**src/rtl/fp32_accumulator.sv**
```systemverilog
// fp32_accumulator
// Sums N_TERMS IEEE-754 single-precision products into one result. It is meant
// to sit behind a pipelined multiplier in a 3x3 convolution datapath. Each
// product takes four cycles to go through: IDLE (accept), ALIGN, ADD and NORM.
// The final term adds one DONE cycle that publishes the sum. Denormals are
// flushed to zero and NaN/Inf inputs are clamped to the largest finite
// magnitude, so the block never emits NaN/Inf. Rounding is truncation.
//
// Ports
//   clk         rising-edge clock
//   rst         synchronous active-high reset
//   in_valid    product strobe from the multiplier
//   in_data     IEEE-754 single product
//   in_ready    high while a product can be accepted (IDLE only)
//   acc_valid   one-cycle pulse, the sum on acc_result is complete
//   acc_result  last completed sum, held until the next one completes
//   term_cnt    products absorbed into the current sum
module fp32_accumulator #(
    parameter int N_TERMS = 9,
    parameter int CNT_W   = 4
) (
    input  logic             clk,
    input  logic             rst,
    input  logic             in_valid,
    input  logic [31:0]      in_data,
    output logic             in_ready,
    output logic             acc_valid,
    output logic [31:0]      acc_result,
    output logic [CNT_W-1:0] term_cnt
);

    typedef enum logic [2:0] {
        IDLE  = 3'd0,
        ALIGN = 3'd1,
        ADD   = 3'd2,
        NORM  = 3'd3,
        DONE  = 3'd4
    } state_t;

    state_t state, next_state;

    logic             ready_en;
    logic [31:0]      acc;
    logic [31:0]      op_b;
    logic             sign_a_q, sign_b_q;
    logic [23:0]      sig_a_q, sig_b_q;
    logic [7:0]       exp_q;
    logic             sum_sign_q;
    logic [24:0]      sum_q;

    logic             accept;
    logic [CNT_W-1:0] cnt_next;
    logic             last_term;

    // Returns {exponent, 24-bit significand}. A zero exponent field means
    // zero (denormals flushed), and exponent 255 means the largest finite
    // magnitude.
    function automatic logic [31:0] unpack(input logic [31:0] f);
        logic [31:0] r;
        if (f[30:23] == 8'd0)
            r = 32'd0;
        else if (f[30:23] == 8'hFF)
            r = {8'd254, 24'hFFFFFF};
        else
            r = {f[30:23], 1'b1, f[22:0]};
        return r;
    endfunction

    assign accept    = in_valid && in_ready;
    assign cnt_next  = term_cnt + CNT_W'(1);
    assign last_term = (cnt_next == CNT_W'(N_TERMS));

    // State register.
    always_ff @(posedge clk) begin
        if (rst)
            state <= IDLE;
        else
            state <= next_state;
    end

    // Next-state logic. Any encoding outside the five states recovers to IDLE.
    always_comb begin
        next_state = IDLE;
        case (state)
            IDLE:    next_state = accept ? ALIGN : IDLE;
            ALIGN:   next_state = ADD;
            ADD:     next_state = NORM;
            NORM:    next_state = last_term ? DONE : IDLE;
            DONE:    next_state = IDLE;
            default: next_state = IDLE;
        endcase
    end

    // Outputs. ready_en keeps in_ready low through the reset cycle. It is set
    // on the first edge after rst is released.
    always_comb begin
        in_ready  = (state == IDLE) && ready_en;
        acc_valid = (state == DONE);
    end

    // Alignment: shift the significand with the smaller exponent right by
    // the exponent difference. Shifts of 25 or more leave nothing.
    logic [31:0] ua, ub;
    logic [7:0]  diff, exp_max;
    logic [23:0] al_a, al_b;
    always_comb begin
        ua      = unpack(acc);
        ub      = unpack(op_b);
        diff    = 8'd0;
        exp_max = 8'd0;
        al_a    = ua[23:0];
        al_b    = ub[23:0];
        if (ua[31:24] >= ub[31:24]) begin
            diff    = ua[31:24] - ub[31:24];
            exp_max = ua[31:24];
            al_b    = (diff >= 8'd25) ? 24'd0 : (ub[23:0] >> diff);
        end else begin
            diff    = ub[31:24] - ua[31:24];
            exp_max = ub[31:24];
            al_a    = (diff >= 8'd25) ? 24'd0 : (ua[23:0] >> diff);
        end
    end

    // Sign-magnitude add. A difference of equal magnitudes is +0.
    logic [24:0] sum_d;
    logic        sum_sign_d;
    always_comb begin
        sum_d      = 25'd0;
        sum_sign_d = 1'b0;
        if (sign_a_q == sign_b_q) begin
            sum_d      = {1'b0, sig_a_q} + {1'b0, sig_b_q};
            sum_sign_d = sign_a_q;
        end else if (sig_a_q > sig_b_q) begin
            sum_d      = {1'b0, sig_a_q} - {1'b0, sig_b_q};
            sum_sign_d = sign_a_q;
        end else if (sig_b_q > sig_a_q) begin
            sum_d      = {1'b0, sig_b_q} - {1'b0, sig_a_q};
            sum_sign_d = sign_b_q;
        end
    end

    // Normalisation. The leading one is brought to bit 23 with a right shift
    // on carry, or a left shift otherwise. The exponent is tracked signed so
    // that overflow (saturate) and underflow (flush to +0) can both be seen.
    logic [4:0]        lead, shift;
    logic signed [9:0] norm_exp;
    logic [22:0]       norm_man;
    logic [31:0]       norm_word;
    always_comb begin
        lead = 5'd0;
        for (int i = 0; i < 25; i++)
            if (sum_q[i]) lead = 5'(i);
        shift    = 5'd23 - lead;
        norm_exp = 10'sd0;
        norm_man = 23'd0;
        if (sum_q[24]) begin
            norm_man = sum_q[23:1];
            norm_exp = $signed({2'b00, exp_q}) + 10'sd1;
        end else begin
            norm_man = sum_q[22:0] << shift;
            norm_exp = $signed({2'b00, exp_q}) - $signed({5'd0, shift});
        end
        if (sum_q == 25'd0)
            norm_word = 32'd0;
        else if (norm_exp > 10'sd254)
            norm_word = {sum_sign_q, 31'h7F7FFFFF};
        else if (norm_exp < 10'sd1)
            norm_word = 32'd0;
        else
            norm_word = {sum_sign_q, norm_exp[7:0], norm_man};
    end

    // Datapath registers. The final sum is copied into acc_result when it is
    // written back. It is therefore already valid while acc_valid is high in
    // DONE, and it holds from then until the next sum completes.
    always_ff @(posedge clk) begin
        if (rst) begin
            ready_en   <= 1'b0;
            acc        <= 32'd0;
            op_b       <= 32'd0;
            sign_a_q   <= 1'b0;
            sign_b_q   <= 1'b0;
            sig_a_q    <= 24'd0;
            sig_b_q    <= 24'd0;
            exp_q      <= 8'd0;
            sum_sign_q <= 1'b0;
            sum_q      <= 25'd0;
            term_cnt   <= '0;
            acc_result <= 32'd0;
        end else begin
            ready_en <= 1'b1;
            case (state)
                IDLE: begin
                    if (accept)
                        op_b <= in_data;
                end
                ALIGN: begin
                    sign_a_q <= acc[31];
                    sign_b_q <= op_b[31];
                    sig_a_q  <= al_a;
                    sig_b_q  <= al_b;
                    exp_q    <= exp_max;
                end
                ADD: begin
                    sum_q      <= sum_d;
                    sum_sign_q <= sum_sign_d;
                end
                NORM: begin
                    acc      <= norm_word;
                    term_cnt <= cnt_next;
                    if (last_term)
                        acc_result <= norm_word;
                end
                DONE: begin
                    acc      <= 32'd0;
                    term_cnt <= '0;
                end
                default: ;
            endcase
        end
    end

endmodule

```
**config.mk**
```make
export PLATFORM = ihp-sg13g2
export DESIGN_NAME = fp32_accumulator
export DESIGN_NICKNAME = d
export VERILOG_FILES = /design/src/rtl/fp32_accumulator.sv
export SDC_FILE = /design/constraint.sdc
export NUM_CORES = 1
export LEC_CHECK = 0
export BUFFER_PORTS_ARGS = -buffer_cell sg13g2_buf_2
export CAP_MARGIN = 20
export CORE_ASPECT_RATIO = 1.5
export CORE_MARGIN = 24
export CORE_UTILIZATION = 60
export CTS_CLUSTER_DIAMETER = 200
export DETAILED_ROUTE_END_ITERATION = 6
export GPL_TIMING_DRIVEN = 0
export PLACE_DENSITY = 0.9
export SYNTH_ARGS = -nofsm -noshare
export SYNTH_HDL_FRONTEND = slang
export SYNTH_SLANG_ARGS = --single-unit
```
**constraint.sdc**
```tcl
create_clock -name clk -period 4.4 [get_ports clk]
set_clock_uncertainty 0.05 [all_clocks]
set_input_delay 0.22 -clock clk [delete_from_list [all_inputs] [get_ports clk]]
set_output_delay 0.22 -clock clk [all_outputs]
set_load 0.1 [all_outputs]
```
# --- After elaboration in Yosys (flattened, before gate mapping) ---
# Index checks and enable logic that the tools add are counted.
# W data, S select, Z words.
word_totals:
  regBits: 188
  inputBits: 35
op_classes:
  muxes: 50
  n_reduce_logical: 9
  eq_ne: 8
  n_addsub: 9
  n_lt_le_gt_ge: 7
  n_shift: 3
ops:
  columns: ["op", "n"]
  rows:
  - ["$mux W32", 7]
  - ["$mux W5", 23]
  - ["$mux W24", 4]
  - ["$mux W25", 3]
  - ["$pmux W32 S2", 1]
  - ["$sub A24 B24 Y25", 2]
  - ["$gt A24 B24 Y1", 2]
  - ["$shr A24 B8 Y24", 2]
  - ["$add A24 B24 Y25", 1]
  - ["$logic_not A25 Y1", 1]
  - ["$mux W23", 1]
  - ["$shl A23 B5 Y23", 1]
  - ["$eq A8 B8 Y1 const B", 2]
  - ["$ge A8 B5 Y1 const B", 2]
  - ["$logic_not A8 Y1", 2]
  - ["$sub A8 B8 Y8", 2]
  - ["$pmux W3 S4", 1]
  - ["$gt A10 B9 Y1 const B", 1]
  - ["$lt A10 B2 Y1 const B", 1]
  - ["$mux W10", 1]
  - ["$add A8 B1 Y9 const B", 1]
  - ["$sub A8 B5 Y9", 1]
  - ["$ge A8 B8 Y1", 1]
  - ["$mux W8", 1]
  - ["other kinds (14)", 22]

# --- Logic depth before layout (Yosys ltp) ---
# Gate-level depths: netlist (run 1).
logic_depth:
  word_depth: 32
  ltp_mapped: 18
  mapped_depth_nobuf: 11

# --- Worst setup path before layout (run 1) ---
# OpenSTA, ideal clock, no wires.
synth_timing:
  path_type: "register to register"
  startpoint: "reg state[1]"
  endpoint: "reg op_b[10]"
  t_required_ns: 4.224
  arrival_time_ns: 2.329
  synth_period_minus_slack_ns: 2.505
  path_stages_with_launch: 8
  slack_ns: 1.895
  cell_sequence: "dfrbpq_1 -> buf_1 -> nor4_1 -> and2_1 -> buf_1 -> buf_1 -> nand2_1 -> a21oi_1"
synth_between:
  elab_chain_cells: 4
synth_lines:
  columns: ["element", "line_no", "rtl"]
  rows:
  - ["from (decl)", "40", "state_t state, next_state;"]
  - ["from (signal assigned)", "78", "state <= next_state;"]
  - ["$logic_not A3 Y1", "97", "in_ready = (state == IDLE) && ready_en;"]
  - ["$logic_and A1 B1 Y1", "97", null]
  - ["net in_ready", "26", "output logic in_ready,"]
  - ["$logic_and A1 B1 Y1", "69", "assign accept = in_valid && in_ready;"]
  - ["$reduce_and A2 Y1 (no line)", null, null]
  - ["to (signal assigned)", "195", "op_b <= in_data;"]
  - ["to (decl)", "44", "logic [31:0] op_b;"]
# The timed path passes the listed nets, and every way through them passes these cells.
# A chain may end at the register's enable or synchronous reset.

# --- Final worst setup path (run 1) ---
layout_timing:
  startpoint: "reg acc[25]"
  endpoint: "reg sig_a_q[0]"
layout_between:
  elab_chain_cells: 7
  elab_cells_between_ends: 10
  cone_classes: "add/sub: 1; order compare: 2; eq/ne: 1; shift: 1; mux: 4; reduce/logical: 1"
layout_lines:
  columns: ["element", "line_no", "rtl"]
  rows:
  - ["from (decl)", "43", "logic [31:0] acc;"]
  - ["from (signal assigned)", "209", "acc <= norm_word;"]
  - ["$eq A8 B8 Y1", "62", "else if (f[30:23] == 8'hFF)"]
  - ["$mux W32", "62", null]
  - ["$mux W32 (*)", "60", "if (f[30:23] == 8'd0)"]
  - ["$sub A8 B8 Y8", "118", "diff = ub[31:24] - ua[31:24];"]
  - ["$shr A24 B8 Y24 or $ge A8 B5 Y1 (tied branches)", "120", "al_a = (diff >= 8'd25) ? 24'd0 : (ua[23:0] >> diff);"]
  - ["$mux W24", "120", null]
  - ["$mux W24 (*)", "113", "if (ua[31:24] >= ub[31:24]) begin"]
  - ["to (signal assigned)", "200", "sig_a_q <= al_a;"]
  - ["to (decl)", "46", "logic [23:0] sig_a_q, sig_b_q;"]
# Every way passes the cells marked *; elsewhere a longest branch is shown, timed or not.

==> results.md, run 1 <==
* Status: finished with violations
* Failing checks: max-fanout violations
* Total GRT Usage at 16.7%
* Critical path type: flop to flop
* Endpoint of the worst hold path: op_b[2]$_SDFFE_PP0P_
* Relative slew slack at 81.5%
* Grt Metal4 use at 7.23%
* Die area at 85,600 um^2
* Drt wl/cell at 33.4 um
* Vias at 25.4k
* Mean post-synth cell area at 12.5 um^2
* WHS Path Cells at 3
* Total gr overflow at 0
* Core ar. at 58,600 um^2
* Max clock buf depth at 3
* Finished Layout Cells at 3,364
* Largest net degree at the start of global routing at 17
* Seq/Total Area, Yosys at 25.8%
* Setup TNS at 0 ps
* DP HPWL at 88,900 um
* Main flop type after synthesis: dfrbpq_1
* Critical path arrival at 3820 ps
* Sink Count at 188
* Req. time, crit path at 4490 ps
* CP startpoint: acc[25]$_SDFFE_PP0P_
* Rows at 78
* Clock Latency Late Sink at 310 ps
* Die width at 247 um
* Unrepaired setup endpoints after global routing: false
* R2r setup slk at 660 ps
* Area contributors post-synth: dfrbpq_1 (26%), o21ai_1 (6.5%), nand2_1 (6.4%), a21oi_1 (6.3%), nor2_1 (5.2%)
* TritonCTS buffer count at 49
* DRT Wirelength at 112,000 um
* Multi-input logic area at 22,300 um^2
* Reg-to-Reg End: sig_a_q[0]$_SDFFE_PP0P_
* H-tree levels at 5
* Most frequent cells in the layout: buf_1 (436), nand2_1 (312), nor2_1 (256), o21ai_1 (256), a21oi_1 (249)
* Die Y at 347 um
* Final hold viol count at 0
* Final GP Congestion at 0.693
* Crit Reg-Reg Startpoint: acc[25]$_SDFFE_PP0P_
* Layout area overhead at 16.2%
* Synthesized instance count at 2,850
* Metal3 Use GR at 20.4%
* Clock transition at path regs at 20 ps
* First-pass GRT wire length at 165,000 um
* Antenna Cells at 0
* Cell area after synthesis at 35,600 um^2
* Vias in the first global route at 22.6k
* Routed Antenna Nets at 0
* Worst path max stage delay at 330 ps
* Routing usage on Metal2 at 42.0%
* Slew Limit Fails at 0
* Final core utilization at 70.7%
* Port bufs at 71
* DR DRC count at 0
* DR iter-0 viols at 3,277
* Crit-path cells: buf_4 > buf_1 > and4_1 > buf_8 > a21o_1 > buf_4 > xnor2_1 > buf_2 > buf_1 > buf_2 > buf_1 > buf_4 > buf_1 > o21ai_1 > and2_1 > a21o_1 > a221oi_1 > o21ai_1 > a221oi_1
* Most frequent CP cell: buf_1
* Number of max-fanout violations in the final report at 1
* Max stage delay cell, worst path: buf_1
* Fin nets at 3,397
* Ys Warns at 1
* Max cap viols at 0
* Placed Cells at 3,302
* Setup ws final at 665 ps
* Post-CTS setup buffers at 0
* # Taps at 0
* Fin crit share at 84.9%
* Largest area contributor in the netlist: dfrbpq_1
* Leading cell type in the layout, fill and taps excluded: buf_1
* Vias/cell at 7.56
* Layer carrying the most global-route usage: Metal2
* Worst Hold Class: input port to flop
* Worst vdd ir at 5.89 mV
* Max Fclk at 268 MHz
* Sequential cell area at 9210 um^2
* Antenna violations before repair at 0
* Proportion of layout cells with a drive suffix above 1 at 9.13%
* FF-to-FF path depth at 19
* Yosys top cell area share at 25.8%
* Static Leak at 1350 nW
* CP Capture Type: flop
* Worst-Margin Slew at 463 ps
* Final setup vio count at 0
* Hold path start: in_data[2]
* Drt pass-1 iters at 5
* Io pins at 73
* Crit Path Max Fanout at 8
* Startpoint Class: flop
* Min Tclk post-route at 3740 ps
* FF+latch count, synth at 188
* FILL cells at 2,729
* Number of distinct library cells after synthesis at 40
* Starting Density at 60.8%
* CTS tree: built
* Root buf cell: buf_16
* Place WS at 824 ps
* Power density cells at 184 nW/um^2
==> timing repair <==
| item | 4_1_cts | 5_1_grt |
|---|---|---|
| resized for setup | 0 | 0 |
| endpoints found under the setup margin | 0 | 0 |
| hold buffers | 5 | 2 |
| hold endpoints to repair | 5 | 2 |
==> per-stage QoR <==
stage | cell area, um^2 | power, mW | hold slack [ps]
5_1_grt | 41400 | 7.82 | 12.6
4_1_cts | 41400 | 7.45 | 0.497
6_report | 41400 | 7.61 | 51.3
2_1_floorplan | 37000 | 4.44 | 213
3_3_place_gp | 37600 | 4.98 | 239
3_5_place_dp | 39100 | 5.16 | 241
==> kinds of logic (layout without fill, tap and decap cells) <==
kind of cell	count (synthesis)	after routing	synth area share [%]
AOI/OAI and AO/OA	729	729	21.2
muxes	113	113	7.32
DFF	188	188	25.8
xor gates and xnor gates	90	90	3.66
buffers and inverters	484	811	11.5
other	1	188	0.0204
and+or+nand+nor	1245	1245	30.5
==> per-layer routing <==
layer | vias up | routed length, um
Metal1 | 10900 | -
Metal2 | 11400 | 47000
Metal5 | - | 728
Metal4 | 153 | 25700
Metal3 | 2924 | 38700
==> worst max path at each step <==
| stage | cells after the start | endpoint | slack [ps] |
|---|---|---|---|
| 4_1_cts | 19 | sig_a_q[0]$_SDFFE_PP0P_ | 730 |
| 3_5_place_dp | 19 | sig_a_q[0]$_SDFFE_PP0P_ | 820 |
| 5_1_grt | 18 | sig_b_q[4]$_SDFFE_PP0P_ | 440 |
| 6_report | 19 | sig_a_q[0]$_SDFFE_PP0P_ | 660 |
| 2_1_floorplan | 7 | op_b[10]$_SDFFE_PP0P_ | 1900 |
| 3_3_place_gp | 14 | sum_q[23]$_SDFFE_PP0P_ | 1540 |
==> final cells by class <==
cell class,instances,share of cell area (%)
Multi-Input combinational cell,2177,53.9
Sequential cell,188,22.2
Buffer,400,8.78
Clock buffer,49,5.36
Timing Repair Buffer,274,5.26
Tie cell,188,3.29
Inverter,84,1.11
Clock inverter,4,0.0526
==> registers in the layout (all words and copies together), names as in the netlist <==
name        cells
acc            32
acc_result     32
exp_q           8
op_b           32
ready_en        1
sig_a_q        24
sig_b_q        24
sign_a_q        1
sign_b_q        1
state           3
sum_q          25
sum_sign_q      1
term_cnt        4
==> cells in the mapped netlist (all sizes together) (22+ instances only) <==
cell type	n
a21o	58
a21oi	258
a221oi	107
a22oi	50
and2	65
and3	22
buf	400
dfrbpq	188
inv	84
mux2	85
mux4	28
nand2	313
nand2b	87
nand3	127
nand4	44
nor2	260
nor2b	50
nor3	137
nor4	46
o21ai	256
or2	39
xnor2	58
xor2	32
==> worst max-delay path, delay by kind of cell (launching register included) <==
kind            cells  cell delay (ps)
buf+inv            10             1940
compound gates      6              920
simple gates        2              340
flops               1              170
xor+xnor            1              140
==> report_power, final <==
group	internal, mW	switching [mW]	total (mW)
clock network	1.62	0.666	2.28
logic	1.15	1.74	2.89
registers	2.42	0.0178	2.43
total	5.18	2.42	7.61
Note: power is estimated with default switching activity, not from simulation.
==> run 2, diff against run 1 <==
--- a/config.mk
+++ b/config.mk
@@ -9,11 +9,11 @@
 export CAP_MARGIN = 20
 export CORE_ASPECT_RATIO = 1.5
 export CORE_MARGIN = 24
-export CORE_UTILIZATION = 60
+export CORE_UTILIZATION = 59
 export CTS_CLUSTER_DIAMETER = 200
 export DETAILED_ROUTE_END_ITERATION = 6
 export GPL_TIMING_DRIVEN = 0
-export PLACE_DENSITY = 0.9
+export PLACE_DENSITY = 0.92
 export SYNTH_ARGS = -nofsm -noshare
 export SYNTH_HDL_FRONTEND = slang
 export SYNTH_SLANG_ARGS = --single-unit
==> constraint.sdc (replaced) <==
create_clock -name clk -period 3.2 [get_ports clk]
set_clock_uncertainty 0.05 [all_clocks]
set_input_delay 0.16 -clock clk [delete_from_list [all_inputs] [get_ports clk]]
set_output_delay 0.16 -clock clk [all_outputs]
set_load 0.1 [all_outputs]
==> run 2 against run 1 <==
Effect of this change:
- utilization grew 0.55 points
- final cell count rose by 1.5%
- wire length grew 12%
- largest power group unchanged
- first-iteration DRC count increased by 24%
- design area up 1.8%
- critical path depth increased by 2
- sequential share of layout area fell by 0.38 points
- the run ends with max-fanout violations, negative setup slack unresolved
- sequential power rose by 38%
- power grew 42%
- critical path type unchanged
- via count is 5.8% higher
- register-to-register slack worse by 700 ps
==> results.md, run 2 (synthesis gave the netlist of run 1 again) <==
* Status: finished with violations
* Failing checks: max-fanout violations, negative setup slack
* Port bufs at 71 (unchanged)
* Fin crit share at 101% (+16 points)
* Largest net degree at the start of global routing at 17 (unchanged)
* TritonCTS buffer count at 49 (unchanged)
* Slew Limit Fails at 0 (unchanged)
* Rows at 78 (unchanged)
* Final setup vio count at 3 (+3)
* FILL cells at 2,471 (-9.5%)
* Static Leak at 1410 nW (+4.3%)
* Sequential cell area at 9210 um^2 (unchanged)
* Leading cell type in the layout, fill and taps excluded: buf_1
* Vias at 26.9k (+5.8%)
* Number of max-fanout violations in the final report at 1 (unchanged)
* Crit Path Max Fanout at 8 (unchanged)
* Total GRT Usage at 18.0% (+1.4 points)
* Sink Count at 188 (unchanged)
* Startpoint Class: flop
* DRT Wirelength at 125,000 um (+12%)
* H-tree levels at 5 (unchanged)
* FF-to-FF path depth at 21 (+2)
* Worst vdd ir at 7.69 mV (+31%)
* Starting Density at 60.3% (-0.58 points)
* Drt wl/cell at 36.7 um (+10%)
* Clock Latency Late Sink at 310 ps (about the same)
* Antenna violations before repair at 0 (unchanged)
* Max cap viols at 0 (unchanged)
* Setup TNS at -46.7 ps (-46.7 ps)
* Io pins at 73 (unchanged)
* Routed Antenna Nets at 0 (unchanged)
* DP HPWL at 89,900 um (+1.1%)
* Most frequent cells in the layout: buf_1 (428), nand2_1 (311), nor2_1 (256), o21ai_1 (256), a21oi_1 (249)
* CTS tree: built
* Root buf cell: buf_16
* Power Total at 10.8 mW (+42%)
* Final core utilization at 71.3% (+0.55 points)
* Die width at 249 um (+0.68%)
* Max clock buf depth at 3 (unchanged)
* Antenna Cells at 0 (unchanged)
* Drt pass-1 iters at 5 (unchanged)
* Total gr overflow at 0 (unchanged)
* Vias in the first global route at 23.6k (+4.6%)
* Worst-Margin Slew at 549 ps (+86.4 ps)
* DR iter-0 viols at 4,049 (+24%)
* DR DRC count at 0 (unchanged)
* Relative slew slack at 78.1% (-3.4 points)
* Setup ws final at -33.4 ps (-698 ps)
* Max Fclk at 309 MHz (+16%)
* Req. time, crit path at 3310 ps (-1180 ps)
* Proportion of layout cells with a drive suffix above 1 at 10.2% (+1.1 points)
* Final GP Congestion at 0.661 (-4.5%)
* Min Tclk post-route at 3230 ps (-502 ps)
* Final hold viol count at 0 (unchanged)
* Worst Hold Class: input port to flop
* Critical path arrival at 3350 ps (-470 ps)
* CP Capture Type: flop
* Critical path type: flop to flop
* Die area at 86,800 um^2 (+1.4%)
* WHS Path Cells at 3 (unchanged)
* Layout area overhead at 18.3%
* Fin nets at 3,446 (+1.4%)
* Place WS at -331 ps (-1160 ps)
* Vias/cell at 7.88 (+4.3%)
* Multi-input logic area at 22,400 um^2 (+0.33%)
* Power density cells at 256 nW/um^2 (+39%)
* # Taps at 0 (unchanged)
* Top flop regs: acc (32), acc_result (32), op_b (32)
* First-pass GRT wire length at 179,000 um (+8.6%)
* Clock transition at path regs at 20 ps (about the same)
* Core ar. at 59,200 um^2 (+0.97%)
* Die Y at 349 um (+0.73%)
## run 2: changes by cell type in the layout (fill, tap and decap cells not counted), sizes merged
cell and change:
buf +25, dlygate4sd3 +24
## run 2: layer usage
metal | up-vias | GRT usage, % | routed length [um]
Metal2 | 12100 | 44.5 | 48300
Metal1 | 11000 | - | -
Metal4 | 206 | 9.80 | 33900
Metal3 | 3569 | 21.2 | 41900
Metal5 | - | 0.104 | 1140
## run 2: what timing repair did
| action | in CTS | in global routing |
|---|---|---|
| hold buffers | 31 | 0 |
| setup endpoints to repair | 28 | 84 |
| endpoints found under the hold margin | 31 | 0 |
| pin swaps | 3 | 19 |
| resized for setup | 8 | 31 |
| setup buffers | 1 | 24 |
## run 2: final timing paths
path	end	slack [ps]	startpoint
max	acc[18]$_SDFFE_PP0P_	-30	sum_q[9]$_SDFFE_PP0P_
max reg2reg	acc[18]$_SDFFE_PP0P_	-30	sum_q[9]$_SDFFE_PP0P_
min	op_b[1]$_SDFFE_PP0P_	90	in_data[1]
min reg2reg	acc_result[31]$_SDFFE_PP0P_	250	acc_result[31]$_SDFFE_PP0P_
## run 2: critical path, stage by stage (launching register included)
cell	delay [ps]
dfrbpq_1	220
buf_4	120
buf_1	190
or4_1	260
buf_1	110
nor4_2	120
buf_4	140
buf_2	140
nor2_1	100
a22oi_1	150
and2_1	150
inv_1	50
o21ai_1	140
a21o_1	150
buf_2	110
nand4_1	140
buf_4	140
buf_4	80
buf_2	130
a221oi_1	160
buf_2	140
o21ai_1	110
## run 2: through the flow
stage	instance area, um^2	std cells	hold WS, ps
6_report	42200	3413	94.9
5_1_grt	42200	3413	90.0
4_1_cts	41800	3387	9.13
3_5_place_dp	39100	3302	251
3_3_place_gp	37600	3108	233
2_1_floorplan	37000	3037	213
## run 2: cell type report
type                            instances  share of cell area [%]
Sequential cell                       188                    21.8
Inverter                               84                    1.09
Clock inverter                          4                  0.0516
Multi-Input combinational cell       2177                    53.1
Clock buffer                           49                    5.27
Tie cell                              188                    3.24
Timing Repair Buffer                  323                    6.73
Buffer                                400                    8.63
## run 2: report_power, final
group / switching [mW] / internal (mW)
Combinational: 2.56 / 1.67
Clock: 0.977 / 2.22
Sequential: 0.0275 / 3.32
Total: 3.57 / 7.22
==> run 3, diff against run 2 <==
--- a/config.mk
+++ b/config.mk
@@ -8,7 +8,7 @@
 export BUFFER_PORTS_ARGS = -buffer_cell sg13g2_buf_2
 export CAP_MARGIN = 20
 export CORE_ASPECT_RATIO = 1.5
-export CORE_MARGIN = 24
+export CORE_MARGIN = 20
 export CORE_UTILIZATION = 59
 export CTS_CLUSTER_DIAMETER = 200
 export DETAILED_ROUTE_END_ITERATION = 6
==> run 3 against run 2 <==
Effect of this change:
- maximum frequency is 0.54% higher
- hold slack worse by 18 ps
- worst setup slack better by 17 ps
- via count is 2.2% lower
- critical endpoint is now acc[17]$_SDFFE_PP0P_
- non-clock buffer count is 18 lower
- register-to-register slack better by 20 ps
- sequential cell count stayed put
- wire length is 5.1% lower
- final cell count is 0.53% lower
- die area is 5.4% lower
- the flow still finishes with violations (max-fanout violations, negative setup slack)
==> results.md, run 3 (synthesis gave the netlist of run 1 again) <==
* Status: finished with violations
* Failing checks: max-fanout violations, negative setup slack
* Fin nets at 3,428 (-0.52%)
* Layer carrying the most global-route usage: Metal2
* Total gr overflow at 0 (unchanged)
* Starting Density at 60.4% (+0.14 points)
* Die width at 241 um (-3.2%)
* Hold slack at 77.0 ps (-17.9 ps)
* Clock Latency Late Sink at 310 ps (about the same)
* Finished layout cell area at 42,000 um^2 (-0.34%)
* TritonCTS buffer count at 49 (unchanged)
* Crit Path Max Fanout at 8 (unchanged)
* Area post-placement at 39,100 um^2 (unchanged)
* Fin crit share at 101% (-0.54 points)
* H-tree levels at 5 (unchanged)
* DP HPWL at 88,600 um (-1.5%)
* Top flop regs: acc (32), acc_result (32), op_b (32)
* Grt Metal4 use at 10.2% (+0.35 points)
* Worst vdd ir at 7.97 mV (+3.6%)
* Number of max-fanout violations in the final report at 1 (unchanged)
* Antenna violations before repair at 0 (unchanged)
* Io pins at 73 (unchanged)
* Most frequent cells in the layout: buf_1 (423), nand2_1 (311), o21ai_1 (256)
* Vias at 26.3k (-2.2%)
* Routing usage on Metal2 at 45.2% (+0.67 points)
* Max clock buf depth at 3 (unchanged)
* Power Total at 10.6 mW (-1.7%)
* Worst Hold Class: input port to flop
* Power density cells at 253 nW/um^2 (-1.3%)
* DRT Wirelength at 119,000 um (-5.1%)
* Clock transition at path regs at 30 ps (about the same)
* Vias in the first global route at 23.2k (-1.8%)
* Drt wl/cell at 35.0 um (-4.5%)
* DR DRC count at 0 (unchanged)
* Static Leak at 1390 nW (-1.1%)
* Metal3 Use GR at 21.6% (+0.39 points)
* Setup ws final at -16.0 ps (+17.4 ps)
* Sink Count at 188 (unchanged)
* Port bufs at 71 (unchanged)
* Die Y at 341 um (-2.3%)
* Vias/cell at 7.75 (-1.7%)
* Final setup vio count at 1 (-2)
* Rows at 78 (unchanged)
* Final hold viol count at 0 (unchanged)
* CTS tree: built
* Startpoint Class: flop
* Leading cell type in the layout, fill and taps excluded: buf_1
* Worst-Margin Slew at 531 ps (-18.6 ps)
* Proportion of layout cells with a drive suffix above 1 at 9.90% (-0.33 points)
* Max cap viols at 0 (unchanged)
* Routed Antenna Nets at 0 (unchanged)
* Drt pass-1 iters at 6 (+1)
* Root buf cell: buf_16
* Min Tclk post-route at 3220 ps (-17.4 ps)
* Final GP Congestion at 0.659 (-0.30%)
* Req. time, crit path at 3290 ps (-20 ps)
* First-pass GRT wire length at 173,000 um (-3.7%)
* Relative slew slack at 78.8% (+0.74 points)
* # Taps at 0 (unchanged)
* CP Capture Type: flop
* Die area at 82,100 um^2 (-5.4%)
* Largest net degree at the start of global routing at 17 (unchanged)
* DR iter-0 viols at 3,661 (-9.6%)
* Slew Limit Fails at 0 (unchanged)
* Critical path arrival at 3310 ps (-40 ps)
* Core ar. at 59,000 um^2 (-0.24%)
* Total GRT Usage at 18.4% (+0.32 points)
* Layout area overhead at 17.9%
* Critical path type: flop to flop
* Max Fclk at 311 MHz (+0.54%)
* Antenna Cells at 0 (unchanged)
run 3: changes by cell type in the layout (fill, tap and decap cells not counted), sizes merged:
cell  delta
buf     -18
run 3: area by class of cell:
class,instances,area (um^2)
fillers,2528,17000
flip-flops and latches,188,9210
repair buffers,305,2700
tie cells,188,1360
multi-input cells,2177,22400
plain buffers,400,3640
clock inverters,4,21.8
inverters,84,459
clock buffers,49,2220
run 3: path summary, 6_finish.rpt:
| path | slack, ps | endpoint | cells past startpoint | from |
|---|---|---|---|---|
| setup reg to reg | -20 | acc[17]$_SDFFE_PP0P_ | 19 | sum_q[4]$_SDFFE_PP0P_ |
| setup / recovery | -20 | acc[17]$_SDFFE_PP0P_ | 19 | sum_q[4]$_SDFFE_PP0P_ |
| hold reg to reg | 260 | acc_result[28]$_SDFFE_PP0P_ | 2 | acc_result[28]$_SDFFE_PP0P_ |
| hold / removal | 80 | op_b[27]$_SDFFE_PP0P_ | 3 | in_data[27] |
run 3: through the flow:
step	utilization, %	std cells	worst slack, ps	TNS, ps
CTS	70.9	3388	6.80	0
global placement	63.8	3108	430	0
floorplan	-	3037	695	0
detailed placement	66.2	3302	-314	-2450
finish	71.2	3395	-16.0	-16.0
global route	71.2	3395	-61.9	-260
run 3: critical path, stage by stage, from the launching register on:
cell and delay (ps):
dfrbpq_1 190, buf_4 110, buf_1 220, nor4_1 160, nand2b_1 150, a21o_1 190
nand2_1 70, buf_4 100, buf_2 140, nand2_1 110, buf_8 110, buf_2 130
a221oi_1 220, a21oi_2 140, and3_1 120, buf_4 90, nor2_1 80, buf_4 140
nand4_1 320, a221oi_1 240
run 3: what timing repair did:
| action | in CTS | in global routing |
|---|---|---|
| gates cloned | 0 | 0 |
| hold endpoints to repair | 31 | 0 |
| setup endpoints to repair | 23 | 80 |
| setup buffers | 2 | 5 |
| pin swaps | 1 | 6 |
| gates resized for setup | 6 | 23 |
| hold buffers | 31 | 0 |
run 3: where the power goes:
group,internal (mW),switching (mW)
Sequential,3.32,0.0267
Combinational,1.63,2.48
Clock,2.22,0.934
Total,7.17,3.44
run 3: metal layers:
layer	routed length, um	up-vias	part of all wire (%)
Metal1	-	11000	-
Metal2	47800	11800	40
Metal3	40000	3287	34
Metal4	30100	198	25
Metal5	1050	-	0.88
